$ cat src/rtl/sipo_pkg.sv
// Shared definitions for the serial-in/parallel-out deserializer.
// SIPO_PARITY_EN adds the PARITY state for a trailing even-parity bit.
package sipo_pkg;

   localparam logic DIR_LSB_FIRST = 1'b0;
   localparam logic DIR_MSB_FIRST = 1'b1;

   typedef enum logic [1:0] {
      IDLE,
      SHIFT
`ifdef SIPO_PARITY_EN
      , PARITY
`endif
   } state_t;

endpackage

$ cat src/rtl/sipo_bit_counter.sv
// Counts data bits received for the current word; term flags that the
// next increment would complete the word.
module sipo_bit_counter #(
   parameter int WIDTH = 4,
   parameter int CW    = $clog2(WIDTH + 1)
) (
   input  logic clk,
   input  logic rst,
   input  logic clr,
   input  logic inc,
   output logic term
);

   logic [CW-1:0] count_q;
   logic [CW-1:0] count_d;

   // Clear wins so a flush landing on a counted bit still empties the count.
   always_comb begin
      count_d = count_q;
      if (clr) begin
         count_d = '0;
      end else if (inc) begin
         count_d = count_q + CW'(1);
      end
   end

   always_ff @(posedge clk) begin
      if (rst) begin
         count_q <= '0;
      end else begin
         count_q <= count_d;
      end
   end

   assign term = (count_q == CW'(WIDTH - 1));

endmodule

$ cat src/rtl/sipo_deserializer.sv
// Serial-to-parallel deserializer with a one-word output buffer and overrun pulse.
// Optional SIPO_PARITY_EN: a trailing even-parity bit per word, reported on par_err.
module sipo_deserializer
   import sipo_pkg::*;
#(
   parameter int WIDTH = 4
) (
   input  logic             clk,
   input  logic             rst,
   input  logic             sin,
   input  logic             sin_valid,
   input  logic             dir,
   input  logic             flush,
   input  logic             dout_ready,
   output logic [WIDTH-1:0] dout,
   output logic             dout_valid,
   output logic             busy,
   output logic             overrun,
   output logic             par_err
);

   localparam int CW = $clog2(WIDTH + 1);

   state_t           state_q, state_d;
   logic             dir_q, dir_d;
   logic [WIDTH-1:0] sr_q, sr_d;
   logic [WIDTH-1:0] dout_q, dout_d;
   logic             dout_valid_q, dout_valid_d;
   logic             overrun_q, overrun_d;

   logic             cnt_clr;
   logic             cnt_inc;
   logic             cnt_term;
   logic             word_done;
   logic [WIDTH-1:0] word_val;
   logic [WIDTH-1:0] shifted;

`ifdef SIPO_PARITY_EN
   logic             par_err_q, par_err_d;
   logic             word_perr;
`endif

   function automatic logic [WIDTH-1:0] shift_in(input logic [WIDTH-1:0] cur,
                                                  input logic b,
                                                  input logic d);
      if (d == DIR_MSB_FIRST) begin
         return {cur[WIDTH-2:0], b};
      end
      return {b, cur[WIDTH-1:1]};
   endfunction

   sipo_bit_counter #(
      .WIDTH (WIDTH),
      .CW    (CW)
   ) u_bit_counter (
      .clk  (clk),
      .rst  (rst),
      .clr  (cnt_clr),
      .inc  (cnt_inc),
      .term (cnt_term)
   );

   // Word assembly: the direction is latched on the first bit and used for the whole word.
   always_comb begin
      state_d   = state_q;
      dir_d     = dir_q;
      sr_d      = sr_q;
      cnt_clr   = 1'b0;
      cnt_inc   = 1'b0;
      word_done = 1'b0;
      word_val  = sr_q;
      shifted   = shift_in(sr_q, sin, dir_q);
`ifdef SIPO_PARITY_EN
      word_perr = 1'b0;
`endif
      case (state_q)
         IDLE: begin
            if (sin_valid) begin
               dir_d   = dir;
               sr_d    = shift_in('0, sin, dir);
               cnt_inc = 1'b1;
               state_d = SHIFT;
            end
         end
         SHIFT: begin
            if (sin_valid) begin
               sr_d = shifted;
               if (cnt_term) begin
                  cnt_clr = 1'b1;
`ifdef SIPO_PARITY_EN
                  state_d = PARITY;
`else
                  state_d   = IDLE;
                  word_done = 1'b1;
                  word_val  = shifted;
                  sr_d      = '0;
`endif
               end else begin
                  cnt_inc = 1'b1;
               end
            end
         end
`ifdef SIPO_PARITY_EN
         PARITY: begin
            if (sin_valid) begin
               state_d   = IDLE;
               word_done = 1'b1;
               word_val  = sr_q;
               word_perr = ^{sr_q, sin};
               sr_d      = '0;
            end
         end
`endif
         default: begin
            state_d = IDLE;
         end
      endcase

      if (flush) begin
         state_d   = IDLE;
         sr_d      = '0;
         cnt_clr   = 1'b1;
         cnt_inc   = 1'b0;
         word_done = 1'b0;
      end
   end

   // Output buffer. Handshake: a word moves downstream on any edge where
   // dout_valid and dout_ready are both high; dout is stable while dout_valid
   // is high and dout_ready is low. A word completing into a full, unconsumed
   // buffer is dropped and flagged on overrun the following cycle.
   always_comb begin
      dout_d       = dout_q;
      dout_valid_d = dout_valid_q;
      overrun_d    = 1'b0;
`ifdef SIPO_PARITY_EN
      par_err_d    = par_err_q;
`endif
      if (dout_valid_q && dout_ready) begin
         dout_valid_d = 1'b0;
      end
      if (word_done) begin
         if (!dout_valid_q || dout_ready) begin
            dout_d       = word_val;
            dout_valid_d = 1'b1;
`ifdef SIPO_PARITY_EN
            par_err_d    = word_perr;
`endif
         end else begin
            overrun_d = 1'b1;
         end
      end
   end

   always_ff @(posedge clk) begin
      if (rst) begin
         state_q      <= IDLE;
         dir_q        <= DIR_LSB_FIRST;
         sr_q         <= '0;
         dout_q       <= '0;
         dout_valid_q <= 1'b0;
         overrun_q    <= 1'b0;
`ifdef SIPO_PARITY_EN
         par_err_q    <= 1'b0;
`endif
      end else begin
         state_q      <= state_d;
         dir_q        <= dir_d;
         sr_q         <= sr_d;
         dout_q       <= dout_d;
         dout_valid_q <= dout_valid_d;
         overrun_q    <= overrun_d;
`ifdef SIPO_PARITY_EN
         par_err_q    <= par_err_d;
`endif
      end
   end

   assign dout       = dout_q;
   assign dout_valid = dout_valid_q;
   assign busy       = (state_q != IDLE);
   assign overrun    = overrun_q;
`ifdef SIPO_PARITY_EN
   assign par_err    = par_err_q;
`else
   assign par_err    = 1'b0;
`endif

endmodule
$ cat config.mk
export PLATFORM = asap7
export DESIGN_NAME = sipo_deserializer
export DESIGN_NICKNAME = d
export VERILOG_FILES = /design/src/rtl/sipo_pkg.sv /design/src/rtl/sipo_bit_counter.sv /design/src/rtl/sipo_deserializer.sv
export SDC_FILE = /design/constraint.sdc
export NUM_CORES = 1
export LEC_CHECK = 0
export BUFFER_PORTS_ARGS = -buffer_cell BUFx2_ASAP7_75t_R
export CAP_MARGIN = 25
export CORE_MARGIN = 1.5
export CORE_UTILIZATION = 55
export CORNER = TC
export DETAILED_ROUTE_END_ITERATION = 12
export MAX_ROUTING_LAYER = M5
export PLACE_DENSITY = 0.77
export SYNTH_ARGS = -nofsm -noshare
export SYNTH_HDL_FRONTEND = slang
export SYNTH_SLANG_ARGS = --single-unit
$ cat constraint.sdc
# times in ps, capacitances in fF
create_clock -name clk -period 545 [get_ports clk]
set_clock_uncertainty 5 [all_clocks]
set_input_delay 0 -clock clk [delete_from_list [all_inputs] [get_ports clk]]
set_output_delay 0 -clock clk [all_outputs]
set_load 3 [all_outputs]
$ cat asap7_excerpts/config.mk
# Some lines of asap7/config.mk
# The design's config.mk overrides what is set with ?=.
export DONT_USE_CELLS          = *x1p*_ASAP7* *xp*_ASAP7*
export DONT_USE_CELLS          += SDF* ICG*
export IO_PLACER_H             ?= M4
export IO_PLACER_V             ?= M5
export PLACE_DENSITY ?= 0.60
export MIN_ROUTING_LAYER       ?= M2
export MIN_CLK_ROUTING_LAYER   ?= M4
export MAX_ROUTING_LAYER       ?= M7
$ cat asap7_excerpts/tech.lef
# Some lines of asap7/lef/asap7_tech_1x_201209.lef
LAYER M1
  TYPE ROUTING ;
  DIRECTION VERTICAL ;
  PITCH 0.036 ;
  WIDTH 0.018 ;
END M1
LAYER M2
  TYPE ROUTING ;
  DIRECTION HORIZONTAL ;
  WIDTH 0.018 ;
  PITCH 0.045 0.036 ;
END M2
LAYER M3
  TYPE ROUTING ;
  DIRECTION VERTICAL ;
  PITCH 0.036 ;
  WIDTH 0.018 ;
END M3
LAYER M4
  TYPE ROUTING ;
  DIRECTION HORIZONTAL ;
  PITCH 0.048 ;
  WIDTH 0.024 ;
END M4
LAYER M5
  TYPE ROUTING ;
  DIRECTION VERTICAL ;
  PITCH 0.048 ;
  WIDTH 0.024 ;
END M5
LAYER M6
  TYPE ROUTING ;
  DIRECTION HORIZONTAL ;
  PITCH 0.064 ;
  WIDTH 0.032 ;
END M6
LAYER M7
  TYPE ROUTING ;
  DIRECTION VERTICAL ;
  PITCH 0.064 ;
  WIDTH 0.032 ;
  TYPE ROUTING ;
  DIRECTION VERTICAL ;
END M7
# Some lines of asap7/lef/asap7sc7p5t_28_R_1x_220121a.lef
SITE asap7sc7p5t
  CLASS CORE ;
  SIZE 0.054 BY 0.270 ;
END asap7sc7p5t
$ cat asap7_excerpts/setRC.tcl
# Some lines of asap7/setRC.tcl
# kohm/um and fF/um, for estimates until the routed wires are extracted.
set_layer_rc -layer M2 -resistance 4.62311E-02 -capacitance 1.84542E-01
set_layer_rc -layer M3 -resistance 3.63251E-02 -capacitance 1.53955E-01
set_layer_rc -layer M4 -resistance 2.03083E-02 -capacitance 1.89434E-01
set_layer_rc -layer M5 -resistance 1.93005E-02 -capacitance 1.71593E-01
set_layer_rc -layer M6 -resistance 1.18619E-02 -capacitance 1.76146E-01
set_layer_rc -layer M7 -resistance 1.25311E-02 -capacitance 1.47030E-01
set_wire_rc -signal -resistance 3.23151E-02 -capacitance 1.73323E-01
set_wire_rc -clock -resistance 5.13971E-02 -capacitance 1.44549E-01
$ cat asap7_excerpts/cells.lib
/* Parts of the Liberty data used for synthesis and timing (excerpt, values as in the source).
   Cells: for some kinds of gate, the type with the most instances after synthesis of run 1. It also
   covers part of the worst setup path after layout of run 1. Delay tables are given for some arcs
   of that path, cut to the rows and columns near its slews and loads. Of an arc's conditions, only
   those that set its delay on the path are kept. All files have the units and conditions of the
   first. Other cells, attributes and tables are omitted. */
/* asap7/lib/NLDM/asap7sc7p5t_AO_RVT_TT_nldm_211120.lib.gz */
library (asap7sc7p5t_AO_RVT_TT_nldm_211120) {
  delay_model : table_lookup;
  capacitive_load_unit (1,ff);
  leakage_power_unit : "1pW";
  time_unit : "1ps";
  voltage_unit : "1V";
  nom_temperature : 25;
  nom_voltage : 0.7;
  operating_conditions (PVT_0P7V_25C) {
    process : 1;
    temperature : 25;
    voltage : 0.7;
  }
  lu_table_template (delay_template_7x7_x1) {
    variable_1 : input_net_transition;
    variable_2 : total_output_net_capacitance;
  }
  cell (AO21x2_ASAP7_75t_R) {
    area : 0.10206;
    pin (Y) {
      direction : output;
      function : "(A1 * A2) + (B)";
      max_capacitance : 92.16;
      timing () {
        related_pin : "B";
        timing_sense : positive_unate;
        timing_type : combinational;
        when : "(!A1 * A2)";
        cell_rise (delay_template_7x7_x1) {
          index_1 ("5, 10, 20");
          index_2 ("1.44, 2.88");
          values ( \
            "15.6328, 18.9114", \
            "17.4474, 20.7418", \
            "20.6927, 23.9607" \
          );
        }
      }
    }
    pin (A1) {
      direction : input;
      capacitance : 0.556339;
      rise_capacitance : 0.556339;
      fall_capacitance : 0.548766;
    }
    pin (A2) {
      direction : input;
      capacitance : 0.5718;
      rise_capacitance : 0.5718;
      fall_capacitance : 0.571398;
    }
    pin (B) {
      direction : input;
      capacitance : 0.572446;
      rise_capacitance : 0.565206;
      fall_capacitance : 0.572446;
    }
  }
}
/* asap7/lib/NLDM/asap7sc7p5t_INVBUF_RVT_TT_nldm_220122.lib.gz */
library (asap7sc7p5t_INVBUF_RVT_TT_nldm_211120) {
  lu_table_template (delay_template_7x7_x1) {
    variable_1 : input_net_transition;
    variable_2 : total_output_net_capacitance;
  }
  cell (INVx1_ASAP7_75t_R) {
    area : 0.04374;
    leakage_power () {
      value : 51.1588;
    }
    pin (Y) {
      direction : output;
      function : "!A";
      max_capacitance : 46.08;
    }
    pin (A) {
      direction : input;
      capacitance : 0.619928;
      rise_capacitance : 0.619928;
      fall_capacitance : 0.619647;
    }
  }
  cell (INVx8_ASAP7_75t_R) {
    area : 0.1458;
    pin (Y) {
      direction : output;
      function : "!A";
      max_capacitance : 368.64;
      timing () {
        related_pin : "A";
        timing_sense : negative_unate;
        timing_type : combinational;
        cell_rise (delay_template_7x7_x1) {
          index_1 ("80, 160");
          index_2 ("5.76, 11.52");
          values ( \
            "20.4107, 27.5609", \
            "27.4588, 37.3841" \
          );
        }
      }
    }
    pin (A) {
      direction : input;
      capacitance : 4.61057;
      rise_capacitance : 4.61057;
      fall_capacitance : 4.60787;
    }
  }
}
/* asap7/lib/NLDM/asap7sc7p5t_SEQ_RVT_TT_nldm_220123.lib */
library (asap7sc7p5t_SEQ_RVT_TT_nldm_220123) {
  lu_table_template (delay_template_7x7) {
    variable_1 : input_net_transition;
    variable_2 : total_output_net_capacitance;
  }
  cell (DFFHQNx1_ASAP7_75t_R) {
    area : 0.2916;
    leakage_power () {
      value : 229.737;
    }
    pin (QN) {
      direction : output;
      function : "IQN";
      max_capacitance : 46.08;
      timing () {
        related_pin : "CLK";
        timing_sense : non_unate;
        timing_type : rising_edge;
        cell_fall (delay_template_7x7) {
          index_1 ("20, 40");
          index_2 ("2.88, 5.76, 11.52");
          values ( \
            "63.9543, 76.3841, 97.0178", \
            "69.5821, 82.014, 102.663" \
          );
        }
      }
    }
    pin (CLK) {
      direction : input;
      capacitance : 0.474736;
      rise_capacitance : 0.474467;
      fall_capacitance : 0.474736;
    }
    pin (D) {
      direction : input;
      capacitance : 0.558822;
      rise_capacitance : 0.558822;
      fall_capacitance : 0.555706;
    }
    ff (IQN,IQNN) {
      clocked_on : "CLK";
      next_state : "!D";
    }
  }
}
/* asap7/lib/NLDM/asap7sc7p5t_SIMPLE_RVT_TT_nldm_211120.lib.gz */
library (asap7sc7p5t_SIMPLE_RVT_TT_nldm_211120) {
  lu_table_template (delay_template_7x7_x1) {
    variable_1 : input_net_transition;
    variable_2 : total_output_net_capacitance;
  }
  cell (AND4x1_ASAP7_75t_R) {
    area : 0.10206;
    pin (Y) {
      direction : output;
      function : "(A * B * C * D)";
      max_capacitance : 46.08;
      timing () {
        related_pin : "B";
        timing_sense : positive_unate;
        timing_type : combinational;
        cell_rise (delay_template_7x7_x1) {
          index_1 ("10, 20, 40, 80");
          index_2 ("0.72, 1.44, 2.88, 5.76, 11.52, 23.04");
          values ( \
            "29.0644, 33.2194, 40.2012, 52.5087, 75.6358, 121.175", \
            "31.2459, 35.3909, 42.3627, 54.6418, 77.7874, 123.332", \
            "35.6354, 39.8292, 46.6872, 59.0501, 82.215, 127.782", \
            "42.0412, 46.3338, 53.5603, 66.1227, 89.52, 135.085" \
          );
        }
      }
    }
    pin (A) {
      direction : input;
      capacitance : 0.59462;
      rise_capacitance : 0.593463;
      fall_capacitance : 0.59462;
    }
    pin (B) {
      direction : input;
      capacitance : 0.552521;
      rise_capacitance : 0.552521;
      fall_capacitance : 0.541169;
    }
    pin (C) {
      direction : input;
      capacitance : 0.549304;
      rise_capacitance : 0.549304;
      fall_capacitance : 0.53609;
    }
    pin (D) {
      direction : input;
      capacitance : 0.567779;
      rise_capacitance : 0.567779;
      fall_capacitance : 0.554802;
    }
  }
  cell (NOR2x1_ASAP7_75t_R) {
    area : 0.08748;
    leakage_power () {
      value : 82.0628;
    }
    pin (Y) {
      direction : output;
      function : "(!A * !B)";
      max_capacitance : 46.08;
    }
    pin (A) {
      direction : input;
      capacitance : 1.00136;
      rise_capacitance : 0.963743;
      fall_capacitance : 1.00136;
    }
    pin (B) {
      direction : input;
      capacitance : 1.01718;
      rise_capacitance : 1.01718;
      fall_capacitance : 1.01471;
    }
  }
}
Cells and area after synthesis of run 1, for the excerpt's cell types

Cells by type:

| cell type                     | number | total area (um2) |
|---|---|---|
| DFFHQNx1                      | 15     | 4.374 |
| INVx1                         | 14     | 0.612 |
| NOR2x1                        | 11     | 0.962 |
| AND4x1                        | 5      | 0.510 |
| AO21x2                        | 2      | 0.204 |
| INVx8                         | 1      | 0.146 |
| types not in the excerpt (19) | 42     | 4.593 |
| all cells                     | 90     | 11.402 |

Slew, load and delay along the final worst setup path of run 1

Loads are pin plus wire capacitance. Wire resistance can move a delay away from a plain table lookup.

Path kind: flip-flop to flip-flop
Launch clock arrival: 43.1 ps

Arc by arc:

| cell type | timing arc | edges        | wire delay to the input (ps) | slew at the input (ps) | output load (fF) | cell delay (ps) |
|---|---|---|---|---|---|---|
| DFFHQNx1  | CLK -> QN  | rise -> fall | 0.0                          | 27.0                   | 9.75             | 92.4 |
| INVx8     | A -> Y     | fall -> rise | 0.3                          | 82.5                   | 2.58             | 16.6 |
| AND4x1    | B -> Y     | rise -> rise | 0.1                          | 19.2                   | 6.80             | 58.2 |
| AND4x1    | B -> Y     | rise -> rise | 1.0                          | 69.4                   | 0.60             | 39.7 |
| AO21x2    | B -> Y     | rise -> rise | 0.0                          | 14.4                   | 0.74             | 17.3 |

Arrival time: 268.8 ps
Data required time: 574.5 ps
Setup slack: 305.7 ps

==> out/qor.yml, run 1 <==
yosys:
  synth_xor_area_share_pct: 1.41
  synth.most_common_cell: "DFFHQNx1"
  ys_types: 25
  ys_seq_area_share_pct: 38.4
  synth-main-ff-cell: "DFFHQNx1"
  synth-adder-area-share_pct: 0
  avgSynthCellArea_um2: 0.127
  synth_common_cells: "DFFHQNx1 (15), INVx1 (14), NOR2x1 (11)"
  syn-instance-count: 90
  ys_top_cells_by_area: "DFFHQNx1 (38%), NOR2x1 (8.4%), INVx1 (5.4%)"
  synthSimpleGateAreaFrac_pct: 24.9
  synth_fp_nets: 97
  yosys_register_bits: 15
  yosysWarnings: 1
  syn_area_um2: 11.4
  synth_comb_area_leader: "simple AND/OR/NAND/NOR gates"
  synth_largest_area_cell: "DFFHQNx1"
  synth_compound_gate_area_share_pct: 23.4
  async_flop_share_pct: 0
  yosysTopAreaCellShare_pct: 38.4
grt:
  grtUsagem4_pct: 1.58
  track_usage_pct: 5.94
  m2_usage_pct: 9.74
  m3_usage_pct: 8.76
  grt_first_pass_wirelength_um: 335
  grt_max_degree: 13
  grt_overflow: 0
  grt_pass1_vias: 767
  grt.busiest_layer: "M2"
pwr:
  vdd_ir_drop_max_v: 0.00141
  pwr_density_cell_nw_per_um2: 4840
  power_mw: 0.0661
  p_leak_nw: 11.9
timing:
  max-slew-margin-rel_pct: 69.3
  slew_violations: 0
  finalSetupViolations: 0
  worst_slew_pin_slew_ps: 98.2
  whs_ps: 3.55
  hold_violations: 0
  fin_crit_ps: 239
  finalWorstSetupSlack_ps: 306
  maxClockFrequency_mhz: 4180
  setup_tns_ps: 0
  period_share_pct: 43.9
  rsz0062_at_grt: "false"
finish:
  n_antenna_cell: 0
  final_util_pct: 69.7
  nFillCells: 109
  areaGrowthSynthToFinish_pct: 19.8
  nets: 118
  drive_gt1_share_pct: 40.0
clock_network:
  path_clk_slew_ps: 27
  numCtsBuffers: 3
  insertion_delay_ps: 43
  ctsLongestPathBuffers: 2
  cts_tree: "built"
  htree_levels: 1
  cts_sinks: 15
  root_buffer: "BUFx2"
worst_setup_path:
  worstPathArrival_ps: 269
  worst-setup-path-type: "register to register"
  end_kind: "register"
  crit_required_ps: 574
  start_kind: "register"
  worstReg2RegStart: "state_q[0]"
  cp_max_fo: 8
  worstReg2RegEnd: "dout[1]"
  max_stage_delay_ps: 92
  critPathSlowestCell: "DFFHQNx1"
  r2r_slack_ps: 306
  cp_cell_sequence: "INVx8, AND4x1, AND4x1, AO21x2"
  r2r_cells: 4
  path_common_cell: "AND4x1"
drt:
  wl_m3_um: 95
  drt_iter0_markers: 28
  wl_per_cell_um: 1.37
  vias_per_cell: 5.70
  vias: 809
  wl_m4_um: 13
  m2_length_um: 77
  wl_um: 195
  drtPass1Iterations: 2
  ant_nets: 0
  post-route-drc-count: 0
min_path:
  holdPathStages: 4
  min_to: "dout_valid"
  min_path_type: "primary input to register"
  hold_start: "rst"
floorplanning:
  die_w_um: 7.55
  core_um2: 19.6
  start_util_pct: 58.2
  chipHeight_um: 7.55
  fp-row-count: 16
  boundaryPins: 15
  die_area_um2: 57.0
place:
  place_congestion: 0.527
  dp_hpwl_um: 155
  place.port_buffers: 13
  dpl_worst_slack_ps: 305
run_status:
  status: "finished, final reports clean"
job:
  drv_cap: 0
[through the flow]
stage          area (µm²)  instances
2_1_floorplan        11.4         90
3_3_place_gp         12.7        131
3_5_place_dp         12.7        131
4_1_cts              13.6        141
5_1_grt              13.7        142
6_report             13.7        142
[worst max-delay path: cells and delay by family (launching register included)]
kind / cells / cell delay, ps
flip-flops: 1 / 92
AND/OR/NAND/NOR: 2 / 98
buffers and inverters: 1 / 17
AO/OA/AOI/OAI: 1 / 17
[metal layers]
metal / vias up / part of all wire (%)
M7: - / 0
M6: 0 / 0
M5: 0 / 4.6
M4: 11 / 6.7
M3: 42 / 49
M2: 418 / 39
M1: 338 / -
[sequential cells by signal, indices dropped and copies added (netlist names)]
| signal | flops |
|---|---|
| dir_q | 1 |
| dout | 4 |
| u_bit_counter.count_q | 3 |
| overrun | 1 |
| state_q | 1 |
| dout_valid | 1 |
| sr_q | 4 |
[cell usage in the layout (no fill, tap or decap)]
cell	netlist	routed
AND2x2	6	6
AND3x1	3	3
AND4x1	5	5
AO21x1	5	5
AO21x2	2	2
AO221x1	1	1
AO22x1	1	1
AO31x2	1	1
AO32x1	2	2
AOI211x1	1	1
AOI21x1	2	2
BUFx10	0	1
BUFx2	2	23
DFFHQNx1	15	15
INVx1	14	14
INVx8	1	1
NAND2x1	4	4
NOR2x1	11	11
NOR2x2	1	1
OA211x2	4	4
OA21x2	4	4
OR3x1	1	1
TIELOx1	1	1
XNOR2x2	1	1
[area by class of cell]
| type | instances | area, µm² | area share (%) |
|---|---|---|---|
| tie cells | 1 | 0.0437 | 0.320 |
| repair buffers | 20 | 1.46 | 10.7 |
| well taps | 32 | 0.933 | 6.83 |
| clock buffers | 4 | 0.423 | 3.09 |
| flip-flops and latches | 15 | 4.37 | 32.0 |
| multi-input cells | 55 | 5.67 | 41.5 |
| inverters | 15 | 0.758 | 5.55 |
[report_power, final]
group	total, mW	internal [mW]	switching [mW]
clock network	0.0244	0.0133	0.0111
logic	0.00773	0.00370	0.00402
registers	0.0340	0.0330	0.00101
total	0.0661	0.0500	0.0161
[kinds of logic (layout without fill, tap and decap cells)]
logic type | Yosys count | count (layout)
compound gates | 23 | 23
xor+xnor | 1 | 1
buf+inv | 19 | 39
flops | 15 | 15
other cells | 1 | 1
simple gates | 31 | 31
[repair_timing]
action                                  in CTS  in global routing
setup buffers                                0                  0
endpoints found under the setup margin       0                  0
endpoints found under the hold margin        8                  1
hold buffers                                 6                  1
gates resized for setup                      0                  0
[how the worst max path moves through the flow]
stage | from | end | slack (ps) | depth (start not counted)
finish | state_q[0] | dout[1] | 306 | 4
global placement | state_q[0] | dout[2] | 310 | 4
global route | state_q[0] | dout[1] | 300 | 4
CTS | state_q[0] | dout[1] | 307 | 4
floorplan | state_q[0] | dout[1] | 334 | 6
detailed placement | state_q[0] | dout[1] | 305 | 4
Power figures use the tool's default switching activity.
==> run 2: changes to the inputs <==
- CORE_UTILIZATION: 55 -> 49
- PLACE_DENSITY: 0.77 -> 0.73
- clock period: 545 -> 210 ps (I/O delays scaled with it)
==> out/qor.yml, run 2 (synthesis gave the netlist of run 1 again) <==
clock_network:
  insertion_delay_ps: 43
  ctsLongestPathBuffers: 2
  htree_levels: 1
  path_clk_slew_ps: 28
  root_buffer: "BUFx2"
  cts_sinks: 15
  numCtsBuffers: 3
  cts_tree: "built"
timing:
  hold_violations: 0
  period_share_pct: 99.4
  maxClockFrequency_mhz: 4790
  setup_tns_ps: 0
  rsz0062_at_grt: "true"
  worst_slew_pin_slew_ps: 65.8
  finalSetupViolations: 0
  fin_crit_ps: 209
  finalWorstSetupSlack_ps: 1.20
  whs_ps: 3.50
  slew_violations: 0
  max-slew-margin-rel_pct: 79.4
pwr:
  combPwrFrac_pct: 14.3
  p_switching_mw: 0.0395
  internal-power_mw: 0.116
  swShare_pct: 25.4
  p_leak_nw: 13.2
  pwr_density_cell_nw_per_um2: 10900
  vdd_ir_drop_max_v: 0.00472
  pwr-share-seq_pct: 56.3
  p_clk_share_pct: 29.4
place:
  dp_hpwl_um: 163
  place_congestion: 0.533
  place.port_buffers: 13
  dpl_worst_slack_ps: -9.91
  post_dp_cell_area_um2: 13.5
worst_setup_path:
  crit_required_ps: 236
  worstPathArrival_ps: 235
  cp_max_fo: 7
  worst-setup-path-type: "register to register"
  end_kind: "register"
  start_kind: "register"
drt:
  ant_nets: 0
  post-route-drc-count: 0
  drtPass1Iterations: 2
  drt_iter0_markers: 3
  vias: 842
  wl_per_cell_um: 1.30
  wl_um: 198
  vias_per_cell: 5.54
grt:
  grt_pass1_vias: 852
  grt_max_degree: 11
  track_usage_pct: 5.87
  grt_overflow: 0
  grt_first_pass_wirelength_um: 353
finish:
  nets: 126
  areaGrowthSynthToFinish_pct: 25.7
  n_antenna_cell: 0
  final_common_cell: "BUFx2"
  final_cell_mix: "BUFx2 (23), INVx1 (14), DFFHQNx1 (14)"
  stdcell_area_um2: 14.3
  drive_gt1_share_pct: 45.8
floorplanning:
  boundaryPins: 15
  chipHeight_um: 7.82
  start_util_pct: 51.7
  die_w_um: 7.82
  fp-row-count: 17
  die_area_um2: 61.2
  core_um2: 22.1
job:
  drv_cap: 0
min_path:
  min_path_type: "primary input to register"
run_status:
  status: "finished, final reports clean"
==> run 2: per-stage QoR <==
step | instances | power [mW] | utilization, %
after CTS | 152 | 0.156 | 65.0
after global routing | 152 | 0.160 | 65.0
after global placement | 141 | 0.111 | 61.1
final | 152 | 0.156 | 65.0
after detailed placement | 141 | 0.112 | 61.1
after floorplan | 90 | 0.106 | -
==> run 2: worst paths after layout <==
path         endpoint  startpoint  cells past startpoint  slack, ps
max reg2reg   dout[2]  state_q[0]                      4          1
max           dout[2]  state_q[0]                      4          1
min reg2reg   sr_q[1]     sr_q[1]                      2         64
min           dout[1]         rst                      4          4
==> run 2: per-layer routing <==
metal | part of all wire [%] | track usage (%) | routed length, µm | vias up
M7 | 0 | - | 0 | -
M6 | 0 | - | 0 | 0
M5 | 4.0 | 1.82 | 8 | 0
M4 | 7.6 | 1.51 | 15 | 9
M3 | 44 | 8.96 | 88 | 35
M2 | 43 | 9.69 | 86 | 444
M1 | - | - | - | 354
==> run 2: timing repair <==
| action | CTS | global route |
|---|---|---|
| pin swaps | 1 | 1 |
| endpoints found under the hold margin | 6 | 0 |
| resized for setup | 2 | 0 |
| setup buffers | 1 | 0 |
| hold buffers | 6 | 0 |
| endpoints found under the setup margin | 5 | 2 |
==> run 2: critical path, cell delays in order, from the launching register on <==
cell	delay, ps
DFFHQNx2	78
INVx8	11
AND4x2	49
AND4x1	35
AO21x2	17
==> run 2: power by group through the flow <==
stage          clock (mW)  sequential, mW  combinational, mW
2_1_floorplan           0          0.0907             0.0155
3_3_place_gp            0          0.0911             0.0203
3_5_place_dp            0          0.0912             0.0205
4_1_cts            0.0465          0.0876             0.0223
5_1_grt            0.0487          0.0877             0.0234
6_report           0.0457          0.0876             0.0223
==> run 2: cell type report <==
cell class | count | area (µm²)
Fill cell | 133 | 7.73
Timing Repair Buffer | 28 | 2.17
Inverter | 15 | 0.758
Tap cell | 34 | 0.991
Tie cell | 1 | 0.0437
Sequential cell | 15 | 4.39
Clock buffer | 4 | 0.292
Multi-Input combinational cell | 55 | 5.69
==> run 3: changes to the inputs <==
- ABC_AREA: not set -> 1
- CORE_UTILIZATION: 49 -> 50
- PLACE_DENSITY: 0.73 -> 0.74
- SYNTH_HIERARCHICAL: not set -> 1
- SYNTH_MINIMUM_KEEP_SIZE: not set -> 0
==> out/qor.yml, run 3 <==
timing:
  worst_slew_pin_slew_ps: 89.0
  rsz0062_at_grt: "true"
  slew_violations: 0
  fin_crit_ps: 226
  max-slew-margin-rel_pct: 72.2
  finalSetupViolations: 7
  finalWorstSetupSlack_ps: -15.9
  maxClockFrequency_mhz: 4430
  whs_ps: 4.67
  hold_violations: 0
  period_share_pct: 108
drt:
  drt_iter0_markers: 7
  wl_um: 187
  vias_per_cell: 5.05
  drtPass1Iterations: 2
  ant_nets: 0
  wl_per_cell_um: 1.08
  post-route-drc-count: 0
  vias: 873
clock_network:
  insertion_delay_ps: 44
  cts_sinks: 15
  ctsLongestPathBuffers: 2
  numCtsBuffers: 3
  cts_tree: "built"
  htree_levels: 1
  root_buffer: "BUFx2"
  post_cts_resized: 0
  path_clk_slew_ps: 30
grt:
  grt_max_degree: 10
  m3_usage_pct: 7.41
  track_usage_pct: 5.14
  grtUsagem4_pct: 1.30
  grt.busiest_layer: "M2"
  grt_overflow: 0
  grt_first_pass_wirelength_um: 340
  grt_pass1_vias: 834
  m2_usage_pct: 8.53
floorplanning:
  start_util_pct: 52.0
  die_w_um: 8.04
  chipHeight_um: 8.04
  core_um2: 24.4
  die_area_um2: 64.6
  boundaryPins: 15
  fp-row-count: 18
pwr:
  pwr_density_cell_nw_per_um2: 10600
  vdd_ir_drop_max_v: 0.00500
  p_leak_nw: 15.4
run_status:
  violations: "negative setup slack"
  status: "finished with violations"
worst_setup_path:
  crit_required_ps: 241
  path_common_cell: "AO21x1"
  start_kind: "register"
  critPathTopFamily: "simple AND/OR/NAND/NOR gates"
  worstPathArrival_ps: 257
  end_kind: "register"
  max_stage_delay_ps: 67
  path_buf_inv: 2
  cp_cell_sequence: "INVx4, AND3x2, NAND2x2, INVx2, AO21x1, OR2x2, AO21x1, NOR2x2"
  worst-setup-path-type: "register to register"
  cp_max_fo: 3
  critPathSlowestCell: "DFFHQNx1"
yosys:
  synth_fp_nets: 110
  synth-main-ff-cell: "DFFHQNx1"
  synth.most_common_cell: "INVx1"
  async_flop_share_pct: 0
  yosysWarnings: 33
  ys_seq_area_share_pct: 34.5
  synth_common_cells: "INVx1 (18), DFFHQNx1 (15), NOR2x1 (12)"
  avgSynthCellArea_um2: 0.123
  synth_largest_area_cell: "DFFHQNx1"
  syn-instance-count: 103
  yosysTopAreaCellShare_pct: 34.5
  syn_area_um2: 12.7
  yosys_register_bits: 15
  ys_types: 25
  ys_top_cells_by_area: "DFFHQNx1 (34%), NOR2x2 (9.2%), NOR2x1 (8.3%)"
place:
  dpl_worst_slack_ps: -30.7
  place_congestion: 0.546
  place.port_buffers: 13
  dp_hpwl_um: 151
min_path:
  min_path_type: "primary input to register"
finish:
  nFillCells: 132
  drive_gt1_share_pct: 43.8
  n_antenna_cell: 0
  final_common_cell: "BUFx2"
  final_cell_mix: "BUFx2 (27), INVx1 (17), DFFHQNx1 (15)"
  nets: 145
  areaGrowthSynthToFinish_pct: 29.9
job:
  drv_cap: 0
==> run 3: cell count changes after synthesis, sizes merged, moves of 3 or more <==
cell	previous run	this run
INV	15	21
NOR2	12	20
NAND2	4	14
AOI21	2	6
AND2	6	0
OAI21	0	6
OA211	4	1
AND4	5	0
==> run 3: worst paths after layout <==
path | startpoint | end | slack (ps) | cells past startpoint
worst max-delay path | u_bit_counter/count_q[0] | u_bit_counter/count_q[0] | -16 | 8
worst max register to register | u_bit_counter/count_q[0] | u_bit_counter/count_q[0] | -16 | 8
worst min register to register | dout[2] | dout[2] | 64 | 3
worst min-delay path | dir | sr_q[0] | 5 | 5
==> run 3: tightest hold or removal path, delay by kind of cell <==
kind / cells / cell delay [ps]
compound gates: 2 / 27
buf+inv: 2 / 33
simple gates: 1 / 11
==> run 3: metal layers <==
metal | vias to the layer above | wire [µm]
M7 | - | 0
M6 | 0 | 0
M5 | 0 | 10
M4 | 12 | 10
M3 | 39 | 87
M2 | 441 | 79
M1 | 381 | -
==> run 3: area by class of cell <==
cell class              count  area [µm²]  area share (%)
repair buffers             33        2.60            15.8
well taps                  36        1.05            6.37
clock buffers               4       0.423            2.57
inverters                  21        1.05            6.37
flip-flops and latches     15        4.37            26.5
multi-input cells          63        6.94            42.1
tie cells                   1      0.0437           0.265
==> run 3: stage by stage <==
step / instances / power, mW / util [%] / TNS (ps) / area [µm²]
global placement: 157 / 0.111 / 62.1 / -171 / 15.2
floorplan: 103 / 0.107 / - / -127 / 12.7
CTS: 173 / 0.175 / 67.5 / -96.5 / 16.5
finish: 173 / 0.175 / 67.5 / -87.9 / 16.5
detailed placement: 157 / 0.111 / 62.1 / -200 / 15.2
global route: 173 / 0.178 / 67.5 / -133 / 16.5
==> run 3: repair_timing <==
action | CTS | global route
endpoints found under the setup margin | 13 | 7
setup buffers | 1 | 0
hold buffers | 11 | 0
hold endpoints to repair | 15 | 0
==> run 3: where the power goes <==
group	switching [mW]	total (mW)	leakage [nW]	internal (mW)
registers	0.00231	0.0877	3.30	0.0854
clock network	0.0293	0.0639	0.512	0.0346
logic	0.0129	0.0232	11.5	0.0103
total	0.0445	0.175	15.4	0.130
==> run 3: kinds of logic after synthesis <==
group	after synthesis	synth area share (%)
other cells	1	0.345
simple gates	41	34.9
compound gates	22	19.7
flops	15	34.5
buf+inv	24	10.6
